===== config.mk =====
export PLATFORM = ihp-sg13g2
export DESIGN_NAME = dual_issue_scheduler
export DESIGN_NICKNAME = d
export VERILOG_FILES = /design/src/rtl/dual_issue_scheduler.sv
export SDC_FILE = /design/constraint.sdc
export NUM_CORES = 1
export LEC_CHECK = 0
export BUFFER_PORTS_ARGS = -buffer_cell sg13g2_buf_2
export CAP_MARGIN = 20
export CORE_MARGIN = 20
export CORE_UTILIZATION = 30
export CTS_CLUSTER_SIZE = 8
export DETAILED_ROUTE_END_ITERATION = 12
export PLACE_DENSITY_LB_ADDON = 0.1
export SLEW_MARGIN = 20
export SYNTH_ARGS = -nofsm -noshare
export SYNTH_HDL_FRONTEND = slang
export SYNTH_SLANG_ARGS = --single-unit
export TNS_END_PERCENT = 20

===== constraint.sdc =====
create_clock -name clk -period 0.9 [get_ports clk]
set_input_delay 0.045 -clock clk [delete_from_list [all_inputs] [get_ports clk]]
set_output_delay 0.045 -clock clk [all_outputs]
set_load 0.005 [all_outputs]

===== src/rtl/dual_issue_scheduler.sv =====
// Dual-lane issue controller: splits conflicting pairs and stalls on load-use hazards.
// Optional SCHED_PERF_EN adds saturating split/stall performance counters.
module dual_issue_scheduler #(
    parameter int REG_ADDR_WIDTH = 5
`ifdef SCHED_PERF_EN
    ,
    parameter int PERF_CNT_WIDTH = 32
`endif
) (
    input  logic                      clk,
    input  logic                      reset,
    input  logic                      valid_d_0,
    input  logic                      valid_d_1,
    input  logic [REG_ADDR_WIDTH-1:0] rs_d_0,
    input  logic [REG_ADDR_WIDTH-1:0] rt_d_0,
    input  logic [REG_ADDR_WIDTH-1:0] rs_d_1,
    input  logic [REG_ADDR_WIDTH-1:0] rt_d_1,
    input  logic [REG_ADDR_WIDTH-1:0] dest_d_0,
    input  logic                      regwrite_d_0,
    input  logic                      mem_d_0,
    input  logic                      mem_d_1,
    input  logic                      startmult_d_0,
    input  logic                      startmult_d_1,
    input  logic                      memread_e_0,
    input  logic                      memread_e_1,
    input  logic [REG_ADDR_WIDTH-1:0] writeReg_e_0,
    input  logic [REG_ADDR_WIDTH-1:0] writeReg_e_1,
    input  logic                      flush_d,
    output logic                      issue_0,
    output logic                      issue_1,
    output logic                      stall_fd,
    output logic                      split_pending
`ifdef SCHED_PERF_EN
    ,
    output logic [PERF_CNT_WIDTH-1:0] perf_split_cnt,
    output logic [PERF_CNT_WIDTH-1:0] perf_stall_cnt
`endif
);

    typedef enum logic [0:0] {
        PAIR   = 1'b0,
        SECOND = 1'b1
    } state_t;

    state_t state_r;
    state_t state_nxt_s;
    logic   lu_0_s;
    logic   lu_1_s;
    logic   raw_s;
    logic   conflict_s;

    // Register 0 is hardwired, so it never matches anything.
    function automatic logic spec_match(
        input logic [REG_ADDR_WIDTH-1:0] a,
        input logic [REG_ADDR_WIDTH-1:0] b
    );
        return (a != {REG_ADDR_WIDTH{1'b0}}) && (a == b);
    endfunction

    function automatic logic load_hit(
        input logic [REG_ADDR_WIDTH-1:0] src,
        input logic                      rd_0,
        input logic [REG_ADDR_WIDTH-1:0] wr_0,
        input logic                      rd_1,
        input logic [REG_ADDR_WIDTH-1:0] wr_1
    );
        return (rd_0 && spec_match(src, wr_0)) || (rd_1 && spec_match(src, wr_1));
    endfunction

    assign lu_0_s = valid_d_0 &&
        (load_hit(rs_d_0, memread_e_0, writeReg_e_0, memread_e_1, writeReg_e_1) ||
         load_hit(rt_d_0, memread_e_0, writeReg_e_0, memread_e_1, writeReg_e_1));
    assign lu_1_s = valid_d_1 &&
        (load_hit(rs_d_1, memread_e_0, writeReg_e_0, memread_e_1, writeReg_e_1) ||
         load_hit(rt_d_1, memread_e_0, writeReg_e_0, memread_e_1, writeReg_e_1));
    assign raw_s = regwrite_d_0 && (spec_match(dest_d_0, rs_d_1) || spec_match(dest_d_0, rt_d_1));
    assign conflict_s = valid_d_0 && valid_d_1 &&
        (raw_s || (mem_d_0 && mem_d_1) || (startmult_d_0 && startmult_d_1));

    // Issue decision and next state; reset and flush override everything.
    always_comb begin
        issue_0     = 1'b0;
        issue_1     = 1'b0;
        stall_fd    = 1'b0;
        state_nxt_s = state_r;
        if (reset || flush_d) begin
            state_nxt_s = PAIR;
        end else begin
            case (state_r)
                PAIR: begin
                    if (lu_0_s) begin
                        stall_fd = 1'b1;
                    end else if (!valid_d_0) begin
                        issue_1  = valid_d_1 && !lu_1_s;
                        stall_fd = lu_1_s;
                    end else if (conflict_s || lu_1_s) begin
                        issue_0     = 1'b1;
                        stall_fd    = 1'b1;
                        state_nxt_s = SECOND;
                    end else begin
                        issue_0 = 1'b1;
                        issue_1 = valid_d_1;
                    end
                end
                SECOND: begin
                    if (lu_1_s) begin
                        stall_fd = 1'b1;
                    end else begin
                        issue_1     = 1'b1;
                        state_nxt_s = PAIR;
                    end
                end
                default: begin
                    state_nxt_s = PAIR;
                end
            endcase
        end
    end

    assign split_pending = (state_r == SECOND) && !reset;

    // State register.
    always_ff @(posedge clk or posedge reset) begin
        if (reset) begin
            state_r <= PAIR;
        end else begin
            state_r <= state_nxt_s;
        end
    end

`ifdef SCHED_PERF_EN
    logic split_evt_s;
    logic stall_evt_s;

    assign split_evt_s = (state_r == PAIR) && (state_nxt_s == SECOND);
    assign stall_evt_s = stall_fd && !flush_d;

    // Saturating performance counters.
    always_ff @(posedge clk or posedge reset) begin
        if (reset) begin
            perf_split_cnt <= {PERF_CNT_WIDTH{1'b0}};
            perf_stall_cnt <= {PERF_CNT_WIDTH{1'b0}};
        end else begin
            if (split_evt_s && (perf_split_cnt != {PERF_CNT_WIDTH{1'b1}})) begin
                perf_split_cnt <= perf_split_cnt + {{(PERF_CNT_WIDTH-1){1'b0}}, 1'b1};
            end else begin
                perf_split_cnt <= perf_split_cnt;
            end
            if (stall_evt_s && (perf_stall_cnt != {PERF_CNT_WIDTH{1'b1}})) begin
                perf_stall_cnt <= perf_stall_cnt + {{(PERF_CNT_WIDTH-1){1'b0}}, 1'b1};
            end else begin
                perf_stall_cnt <= perf_stall_cnt;
            end
        end
    end
`endif

endmodule


# [After elaboration in Yosys (flattened, before gate mapping)]
# Index checks and enable logic that the tools add are counted.
[totals] register_bits=1
[op_classes] eq_ne=10 n_mux=20 bitwise=1 n_reduce_logical=45
[op_table] op="$eq 5x5->1" count=10
[op_table] op="$logic_and 1x1->1" count=27
[op_table] op="$reduce_bool 5->1" count=5
[op_table] op="$mux 1" count=17
[op_table] op="$logic_or 1x1->1" count=11
[op_table] op="$pmux 1 s2" count=3
[op_table] op="$logic_not 1->1" count=2
[op_table] op="$not 1->1" count=1

# [Depth between registers and ports, before layout]
# Gate-level depths: netlist of run 1.
[depth] depth_word=13 ltp_mapped=6 ltp_nobuf=6

# [Least setup slack after synthesis of run 1]
# Ideal clock, no wire load.
[synth_timing] path_kind="in2reg" start="input writeReg_e_0[0]" end="register state_r" setup_time_ns=0.138 t_arrival_ns=0.690 setup_slack_ns=0.072 stages=6 path_buffers=0 path_cell_list="xor2_1 nor4_1 nand3_1 a22oi_1 o21ai_1 a221oi_1"
[synth_between] elab_chain_cells=12 word_cells_on_any_way=27 cone_classes="eq/ne: 4; mux: 6; reduce/logical: 17"
[synth_rtl] item="start, declared" line_no="26" source="input logic [REG_ADDR_WIDTH-1:0] writeReg_e_0,"
[synth_rtl] item="$eq 5x5->1" line_no="57" source="return (a != {REG_ADDR_WIDTH{1'b0}}) && (a == b);"
[synth_rtl] item="$logic_and 1x1->1" line_no="57"
[synth_rtl] item="$logic_and 1x1->1" line_no="67" source="return (rd_0 && spec_match(src, wr_0)) || (rd_1 && spec_match(src, wr_1));"
[synth_rtl] item="$logic_or 1x1->1" line_no="67"
[synth_rtl] item="$logic_or 1x1->1" line_no="74" source="(load_hit(rs_d_1, memread_e_0, writeReg_e_0, memread_e_1, writeReg_e_1) ||"
[synth_rtl] item="$logic_and 1x1->1" line_no="73" source="assign lu_1_s = valid_d_1 &&"
[synth_rtl] item="$logic_or 1x1->1" line_no="96" source="end else if (conflict_s || lu_1_s) begin"
[synth_rtl] item="$mux 1" line_no="96"
[synth_rtl] item="$mux 1" line_no="93" source="end else if (!valid_d_0) begin"
[synth_rtl] item="$mux 1" line_no="91" source="if (lu_0_s) begin"
[synth_rtl] item="$pmux 1 s2 *" line_no="89" source="case (state_r)"
[synth_rtl] item="$mux 1 *" line_no="86" source="if (reset || flush_d) begin"
[synth_rtl] item="net state_nxt_s" line_no="46" source="state_t state_nxt_s;"
[synth_rtl] item="end signal, assigned" line_no="127" source="state_r <= state_nxt_s;"
[synth_rtl] item="end, declared" line_no="45" source="state_t state_r;"
# The timed path passes the listed nets; every way through them passes the cells marked *.

# [Final worst setup path of run 1]
[layout_timing] start="input rs_d_0[0]" end="output issue_1"
[layout_between] elab_chain_cells=9 word_cells_on_any_way=13 cone_classes="eq/ne: 2; mux: 3; reduce/logical: 8"
[layout_rtl] item="start, declared" line_no="14" source="input logic [REG_ADDR_WIDTH-1:0] rs_d_0,"
[layout_rtl] item="$eq 5x5->1 or $reduce_bool 5->1 (tied branches)" line_no="57"
[layout_rtl] item="$logic_and 1x1->1" line_no="57"
[layout_rtl] item="$logic_and 1x1->1" line_no="67"
[layout_rtl] item="$logic_or 1x1->1 *" line_no="67"
[layout_rtl] item="$logic_or 1x1->1 *" line_no="71" source="(load_hit(rs_d_0, memread_e_0, writeReg_e_0, memread_e_1, writeReg_e_1) ||"
[layout_rtl] item="$logic_and 1x1->1 *" line_no="70" source="assign lu_0_s = valid_d_0 &&"
[layout_rtl] item="$mux 1 *" line_no="91"
[layout_rtl] item="$pmux 1 s2 *" line_no="89"
[layout_rtl] item="$mux 1 *" line_no="86"
[layout_rtl] item="end, declared" line_no="30" source="output logic issue_1,"
# Every way passes the cells marked *; elsewhere a longest branch is shown, timed or not.

==> metrics, run 1 <==
outcome finished, violations left; failing checks negative setup slack; Largest regs state_r (1); Metal4 WL 61 um; share of post-route cells with drive strength above 1 37.6%; CP Data Required Time 0.85 ns; Worst Path Buf+Inv 2; Cells after DPL 185; CP Cell Sequence buf_16 -> nor4_2 -> a221oi_1 -> a22oi_1 -> a21oi_2 -> or3_1 -> a221oi_1 -> buf_2; Max Cap Viol 0; drt via density 5.49; Fill cells 275; Core ar. 4350 um2; Sw Ratio 38.1%; max-fanout violation count 0; CP arrival 1.02 ns; initial antenna violation count 0; Leakage Power 141 nW; Worst Skew 0 ns; row cnt 17; final period utilization 119%; Routed Metal2 length 2.69 mm; DR WL/cell 25.8 um; most used cell, CP a221oi_1; Power Dens Cells 192 nW/um2; post-synthesis cell type with the largest combined area xor2_1; Area Overhead vs Synth 66.8%; Crit path largest cell delay 0.17 ns; Seq. cell area 49.0 um2; HP Class in -> async; grt ovf 0; Pint 274 uW; Startpoint Class primary input; Inserted Diodes 0; minimum hold slack 0.257 ns; number of synthesized register bits 1; routed wl Metal3 2.05 mm; Peak VDD IR 2.33 mV; total track usage 5.39%; combinational share of power 86.0%; Area contributors post-synth xor2_1 44%, nor4_1 7.1%, a221oi_1 6.3%; Finished Core Util 53.1%; Detailed Route WL 4.80 mm; syn nets 160; Slew HR 92.5%; worst-path fanout max 3; final setup vio count 4; Top delay family on crit path compound AO/OA/AOI/OAI gates; minimum clock period 1.07 ns; io pins 51; Setup CP Type in -> out; DRC viols 0; CP Capture Type output port; max FFs per register 1; vias 1021; sequential power share 14.0%; Total Power 443 uW; Main synth FF type dfrbpq_1; Psw 169 uW; Seq. pwr 61.9 uW; GPL Wtd Cong 0.559; register with the most flip-flops state_r; drt pass-1 iters 4; Starting Density 31.9%; Top Consumer combinational logic; Final WS setup -0.170 ns; Worst-Margin Slew 0.189 ns; largest net degree at the start of global routing 7; CP max-delay cell nor4_2; Die Ht 108 um; Post-synth top cells 42 x xor2_1, 10 x inv_1, 9 x nor4_1, 6 x a221oi_1, 6 x a22oi_1; vias in the first global route 1132; most frequent cell after synthesis xor2_1; Post-Layout Cell Count 186; Comb group 381 uW; top layer in use Metal4; R2R depth 3; Tap Count 0; RSZ-0062 raised after global routing true; DPL Wire Length 4.07 mm; worst-skew pair later-pin latency 0 ns; Multi-input gate area 1360 um2; port bufs 50; post-synth top area share 44.0%; Chip Width 108 um; ANT nets after route 0; Nets 235; clock slew at reported path FFs 0 ns; max-slew violation count 0; hold-fix buffers at CTS 0; Mean Syn Cell Area 12.3 um2; first-pass GRT wire length 7.04 mm; top achievable clock speed 935 MHz; sequential share of the synthesized area 3.53%; cell count after synthesis 113; area of the die 11700 um2; initial drt markers 47; Hold Vio Cnt, Final 0; total stage count of the critical path 8; Synth cell types 20; YS warnings 1; mapped cell area 1390 um2
[worst register-to-register path, stage by stage, from the launching register on]
cell and delay [ns]:
dfrbpq_1 0.16, inv_1 0.08, nand2_1 0.07, a221oi_1 0.12
[cell usage in the layout (no fill, tap or decap), types with 2 or more instances in the layout]
cell type,Yosys,final
buf_4,0,6
nand3_1,5,5
nor3_2,0,2
nand2_1,5,5
nor2_1,3,3
buf_2,0,42
buf_8,0,5
a21oi_2,0,2
a221oi_1,6,6
buf_16,0,3
xnor2_1,4,4
inv_1,10,10
o21ai_1,3,3
xor2_1,42,42
buf_1,0,17
nor4_2,4,9
or2_1,5,5
a22oi_1,6,6
nor4_1,9,4
[metrics by stage]
step	instance area, um2	TNS [ns]	setup slack [ns]
floorplan	1390	0	0.0720
global route	2310	-0.989	-0.281
CTS	2050	-0.631	-0.195
finish	2310	-0.573	-0.170
detailed placement	2020	-0.681	-0.205
global placement	2020	-0.589	-0.172
[cells by family after synthesis]
family,synth area share [%]
xor gates and xnor gates,48.2
DFF,3.53
buffers and inverters,3.93
and+or+nand+nor,30.1
AOI/OAI and AO/OA,14.3
[cell type report]
| cell class | count | share of cell area, % |
|---|---|---|
| multi-input cells | 102 | 58.9 |
| repair buffers | 73 | 36.6 |
| flip-flops and latches | 1 | 2.12 |
| inverters | 10 | 2.35 |
[repair_timing]
action / in CTS / in global routing
setup buffers: 0 / 1
setup endpoints to repair: 4 / 4
pin swaps: 3 / 20
gates resized for setup: 3 / 25
endpoints found under the hold margin: 0 / 0
[metal layers]
| metal | track usage [%] | vias to the layer above |
|---|---|---|
| Metal1 | - | 552 |
| Metal2 | 13.9 | 457 |
| Metal3 | 8.35 | 12 |
| Metal4 | 0 | 0 |
| Metal5 | 0 | - |
[power by group through the flow]
stage	clock [mW]	combinational, mW	sequential [mW]
detailed placement	0	0.319	0.0619
global route	0	0.411	0.0619
global placement	0	0.313	0.0618
floorplan	0	0.144	0.0618
CTS	0	0.326	0.0619
[final timing paths]
check | startpoint | endpoint | slack [ns]
min in group clk | reset | split_pending | 0.27
min reg2reg | state_r$_DFF_PP0_ | state_r$_DFF_PP0_ | 0.38
max | rs_d_0[0] | issue_1 | -0.17
min | reset | state_r$_DFF_PP0_ | 0.26
max in group asynchronous | reset | state_r$_DFF_PP0_ | 0.62
max reg2reg | state_r$_DFF_PP0_ | state_r$_DFF_PP0_ | 0.32
No activity file was read; power rests on OpenSTA's default activity.
==> inputs of run 2 (changes only) <==
clock period = 1.1 ns   (was 0.9 ns; I/O delays follow)
==> run 2 against run 1 <==
Effect of this change:
- the run now ends clean
- worst setup slack better by 0.18 ns
- global-route usage down 0.44 points
- clock skew unchanged
- cell count down 11%
- largest cell class unchanged
- highest routed layer unchanged
==> metrics, run 2 (same netlist as run 1, synthesis figures left out) <==
outcome finished, final reports clean; ANT nets after route 0 (unchanged); Worst Skew 0 ns (unchanged); initial antenna violation count 0 (unchanged); first-pass GRT wire length 6.38 mm (-9.4%); Area Overhead vs Synth 36.5%; worst-skew pair later-pin latency 0 ns (unchanged); area of the die 11700 um2 (unchanged); port bufs 50 (unchanged); largest net degree at the start of global routing 7 (unchanged); Nets 215 (-8.5%); io pins 51 (unchanged); crit path from rs_d_0[1]; total stage count of the critical path 10 (+2); drt via density 5.49 (about the same); Chip Width 108 um (unchanged); Psw 120 uW (-29%); worst-path fanout max 4 (+1); Pint 178 uW (-35%); r2r setup slk 0.52 ns (+0.20 ns); Finished Core Util 43.5% (-9.6 points); commonest non-fill, non-tap cells in the layout 49 x buf_2, 42 x xor2_1, 10 x inv_1; final period utilization 98.8%; hold-fix buffers at CTS 0 (unchanged); combinational share of power 83.0% (-3.0 points); RSZ-0062 raised after global routing true; Hold Vio Cnt, Final 0 (unchanged); drt pass-1 iters 4 (unchanged); max-fanout violation count 0 (unchanged); CP arrival 1.03 ns (about the same); Routed Metal2 length 2.44 mm (-9.3%); Inserted Diodes 0 (unchanged); GPL Wtd Cong 0.548 (-2.0%); final setup vio count 0 (-4); Worst Path Buf+Inv 4 (+2); HP Class in -> async; sequential power share 17.0% (+3.0 points); Sw Ratio 40.2% (+2.2 points); DRC viols 0 (unchanged); CP max-delay cell or2_2; CP Data Required Time 1.04 ns (+0.19 ns); Seq. pwr 50.6 uW (-18%); Largest regs state_r (1); Core ar. 4350 um2 (unchanged); top achievable clock speed 920 MHz; clock slew at reported path FFs 0 ns (unchanged); Crit path largest cell delay 0.14 ns (-0.03 ns); CP Capture Point stall_fd; vias 912 (-11%); Die Ht 108 um (unchanged); Slew HR 94.0% (+1.5 points); Detailed Route WL 4.32 mm (-9.9%); routed wl Metal3 1.82 mm (-11%); reg2reg start state_r$_DFF_PP0_; register with the most flip-flops state_r; Tap Count 0 (unchanged); grt ovf 0 (unchanged); minimum clock period 1.09 ns; Power Dens Cells 158 nW/um2 (-18%); CP Cell Sequence buf_2 -> buf_1 -> or2_2 -> a221oi_1 -> a22oi_1 -> a21oi_2 -> buf_1 -> o21ai_1 -> a21oi_1 -> buf_2; vias in the first global route 1048 (-7.4%); Leakage Power 157 nW (+12%); commonest non-fill, non-tap cell in the layout buf_2; Peak VDD IR 0.849 mV (-64%); Top Consumer combinational logic; DR WL/cell 26.0 um (+0.98%); row cnt 17 (unchanged); DPL Wire Length 3.85 mm (-5.2%); initial drt markers 32 (-32%); Starting Density 31.9% (unchanged); R2R depth 3 (unchanged); Metal4 WL 67 um (+9.8%); Top delay family on crit path compound AO/OA/AOI/OAI gates; CP Capture Type output port; Critical R2R Capture state_r$_DFF_PP0_; Fill cells 302 (+9.8%); Worst-Margin Slew 0.151 ns (-0.0374 ns); Comb group 247 uW (-35%); Setup CP Type in -> out; total track usage 4.95% (-0.44 points); Max Cap Viol 0 (unchanged); Startpoint Class primary input; max-slew violation count 0 (unchanged); share of post-route cells with drive strength above 1 34.3% (-3.3 points); max FFs per register 1 (unchanged); minimum hold slack 0.264 ns (+0.00739 ns)
## run 2: metrics by stage
stage	TNS, ns	setup WS [ns]	cells	power, mW	cell area, um2
2_1_floorplan	0	0.262	113	0.168	1390
3_3_place_gp	0	0.0216	165	0.288	1850
3_5_place_dp	0	0.00723	165	0.293	1850
4_1_cts	0	0.00359	165	0.294	1850
5_1_grt	-0.149	-0.0649	166	0.320	1890
6_report	0	0.0133	166	0.298	1890
## run 2: how the worst min path moves through the flow
stage	start	to	cells after the start
after floorplan	reset	split_pending	1
after detailed placement	reset	state_r$_DFF_PP0_	2
after CTS	reset	state_r$_DFF_PP0_	2
final	reset	state_r$_DFF_PP0_	2
after global placement	reset	state_r$_DFF_PP0_	2
after global routing	reset	state_r$_DFF_PP0_	2
## run 2: layout make-up
type	count	area (um2)	share of cell area (%)
inverters	10	54.4	2.88
repair buffers	53	490	25.9
multi-input cells	102	1300	68.6
flip-flops and latches	1	49.0	2.59
## run 2: worst register-to-register path, stage by stage, from the launching register on
cell and delay, ns:
dfrbpq_1 0.16, inv_1 0.08, nand2_1 0.07, a221oi_1 0.13
## run 2: what timing repair did
action / CTS / global route
resized for setup: 0 / 3
endpoints found under the setup margin: 0 / 3
setup buffers: 0 / 1
## run 2: power groups by stage
stage	Sequential (mW)	Combinational (mW)	Clock, mW
2_1_floorplan	0.0506	0.118	0
3_3_place_gp	0.0506	0.237	0
3_5_place_dp	0.0506	0.242	0
4_1_cts	0.0506	0.243	0
5_1_grt	0.0507	0.270	0
## run 2: routing by layer
layer	up-vias	GRT usage [%]	share of wire, %
Metal3	16	8.00	42
Metal1	509	-	-
Metal2	387	12.1	56
Metal5	-	0	0
Metal4	0	0.215	1.5
==> inputs of run 3 (changes only) <==
==> constraint.sdc (replaced) <==
create_clock -name clk -period 1.1 [get_ports clk]
set_input_delay 0.22 -clock clk [delete_from_list [all_inputs] [get_ports clk]]
set_output_delay 0.22 -clock clk [all_outputs]
set_load 0.005 [all_outputs]
==> run 3 against run 2 <==
Effect of this change:
- the flow now finishes with violations (negative setup slack)
- register-to-register slack worse by 0.02 ns
- largest power group unchanged
- maximum frequency down 21%
- wire length up 4.6%
- clock skew unchanged
==> metrics, run 3 (same netlist as run 1, synthesis figures left out) <==
outcome finished, violations left; failing checks negative setup slack; Inserted Diodes 0 (unchanged); CP Cell Sequence buf_2 -> nor4_2 -> a221oi_1 -> a22oi_1 -> a21oi_1 -> or3_1 -> a221oi_1 -> buf_2; Die Ht 108 um (unchanged); DRC viols 0 (unchanged); Hold Vio Cnt, Final 0 (unchanged); clock slew at reported path FFs 0 ns (unchanged); DR WL/cell 24.9 um (-4.6%); commonest non-fill, non-tap cells in the layout 45 x buf_2, 42 x xor2_1, 19 x buf_1; drt via density 5.43 (-1.2%); Core ar. 4350 um2 (unchanged); HP Class reg -> reg; Tap Count 0 (unchanged); GPL Wtd Cong 0.543 (-0.97%); Seq. pwr 50.6 uW (about the same); io pins 51 (unchanged); CP max-delay cell nor4_2; max FFs per register 1 (unchanged); Worst Path Buf+Inv 2 (-2); CP Capture Type output port; largest net degree at the start of global routing 7 (unchanged); hold-critical path depth 2; Worst-Margin Slew 0.146 ns (-0.00545 ns); drt pass-1 iters 4 (unchanged); Seq. cell area 49.0 um2 (unchanged); Power Dens Cells 156 nW/um2 (-1.0%); Hold Path Sink state_r$_DFF_PP0_; commonest non-fill, non-tap cell in the layout buf_2; Fill cells 273 (-9.6%); R2R depth 3 (unchanged); Post-Layout Cell Count 182 (+9.6%); Psw 130 uW (+8.3%); CP arrival 1.16 ns (+0.13 ns); initial drt markers 23 (-28%); Leakage Power 151 nW (-3.6%); Detailed Route WL 4.52 mm (+4.6%); total track usage 5.39% (+0.44 points); area of the die 11700 um2 (unchanged); Total Power 329 uW (+10%); final period utilization 126% (+27 points); Final WS setup -0.283 ns (-0.296 ns); Finished Core Util 48.4% (+4.9 points); grt ovf 0 (unchanged); Top delay family on crit path compound AO/OA/AOI/OAI gates; Starting Density 31.9% (unchanged); Multi-input gate area 1330 um2 (+2.1%); Critical R2R Capture state_r$_DFF_PP0_; first-pass GRT wire length 7.00 mm (+9.7%); CP Data Required Time 0.88 ns (-0.16 ns); Nets 231 (+7.4%); ANT nets after route 0 (unchanged); vias 988 (+8.3%); DPL Wire Length 4.00 mm (+3.7%); Pint 198 uW (+11%); Max Cap Viol 0 (unchanged); Crit path largest cell delay 0.17 ns (+0.03 ns); hold-fix buffers at CTS 0 (unchanged); sequential power share 15.4% (-1.6 points); vias in the first global route 1109 (+5.8%); max-fanout violation count 0 (unchanged); setup TNS -0.954 ns (-0.954 ns); minimum clock period 1.38 ns (+0.296 ns); worst-path fanout max 2 (-2); worst-skew pair later-pin latency 0 ns (unchanged); Hold Path Origin state_r$_DFF_PP0_; Startpoint Class primary input; register with the most flip-flops state_r; minimum hold slack 0.389 ns (+0.125 ns); Worst Skew 0 ns (unchanged); top achievable clock speed 723 MHz (-21%); Area Overhead vs Synth 52.0%; combinational share of power 84.6% (+1.6 points); max-slew violation count 0 (unchanged); Cells after DPL 182 (+10%); port bufs 50 (unchanged); initial antenna violation count 0 (unchanged); share of post-route cells with drive strength above 1 32.4% (-1.9 points); Slew HR 94.2% (+0.22 points); Sw Ratio 39.5% (-0.68 points); row cnt 17 (unchanged); Comb group 278 uW (+13%); Peak VDD IR 1.15 mV (+36%); reg2reg start state_r$_DFF_PP0_; Largest regs state_r (1); Top Consumer combinational logic; r2r setup slk 0.50 ns (-0.02 ns); Setup CP Type in -> out; Chip Width 108 um (unchanged); RSZ-0062 raised after global routing true; final setup vio count 4 (+4)
==> run 3: stage by stage <==
stage,area (um2),setup slack (ns)
CTS,2100,-0.289
floorplan,1390,-0.0422
global placement,1980,-0.293
finish,2110,-0.283
detailed placement,1980,-0.315
global route,2110,-0.399
==> run 3: what timing repair did <==
item,4_1_cts,5_1_grt
resized for setup,9,1
pin swaps,2,0
setup buffers,0,0
endpoints found under the setup margin,4,4
==> run 3: area by class of cell <==
cell class	count	area share, %
timing repair buffer	69	32.1
multi-input combinational	102	63.0
inverter	10	2.58
sequential	1	2.33
==> run 3: worst max path at each step <==
stage | start | endpoint | slack [ns] | depth (start not counted)
2_1_floorplan | rs_d_0[2] | issue_1 | -0.04 | 6
3_3_place_gp | rs_d_0[2] | issue_1 | -0.29 | 8
3_5_place_dp | rs_d_0[2] | issue_1 | -0.32 | 8
4_1_cts | rs_d_0[2] | issue_1 | -0.29 | 8
5_1_grt | rs_d_0[2] | issue_1 | -0.40 | 8
6_report | rt_d_0[2] | issue_1 | -0.28 | 8
==> run 3: worst register-to-register path, stage delays in order, from the launching register on <==
cell      delay [ns]
dfrbpq_1        0.16
inv_1           0.09
nand2_1         0.06
a221oi_1        0.14
==> run 3: power by group through the flow <==
| stage | sequential, mW | combinational (mW) | clock (mW) |
|---|---|---|---|
| 2_1_floorplan | 0.0506 | 0.118 | 0 |
| 3_3_place_gp | 0.0506 | 0.248 | 0 |
| 3_5_place_dp | 0.0506 | 0.255 | 0 |
| 4_1_cts | 0.0506 | 0.275 | 0 |
| 5_1_grt | 0.0507 | 0.304 | 0 |
==> run 3: routing by layer <==
layer / up-vias / wire, um / track usage [%]
Metal1: 543 / - / -
Metal2: 438 / 2630 / 14.1
Metal3: 7 / 1870 / 8.16
Metal4: 0 / 22 / 0
Metal5: - / 0 / 0
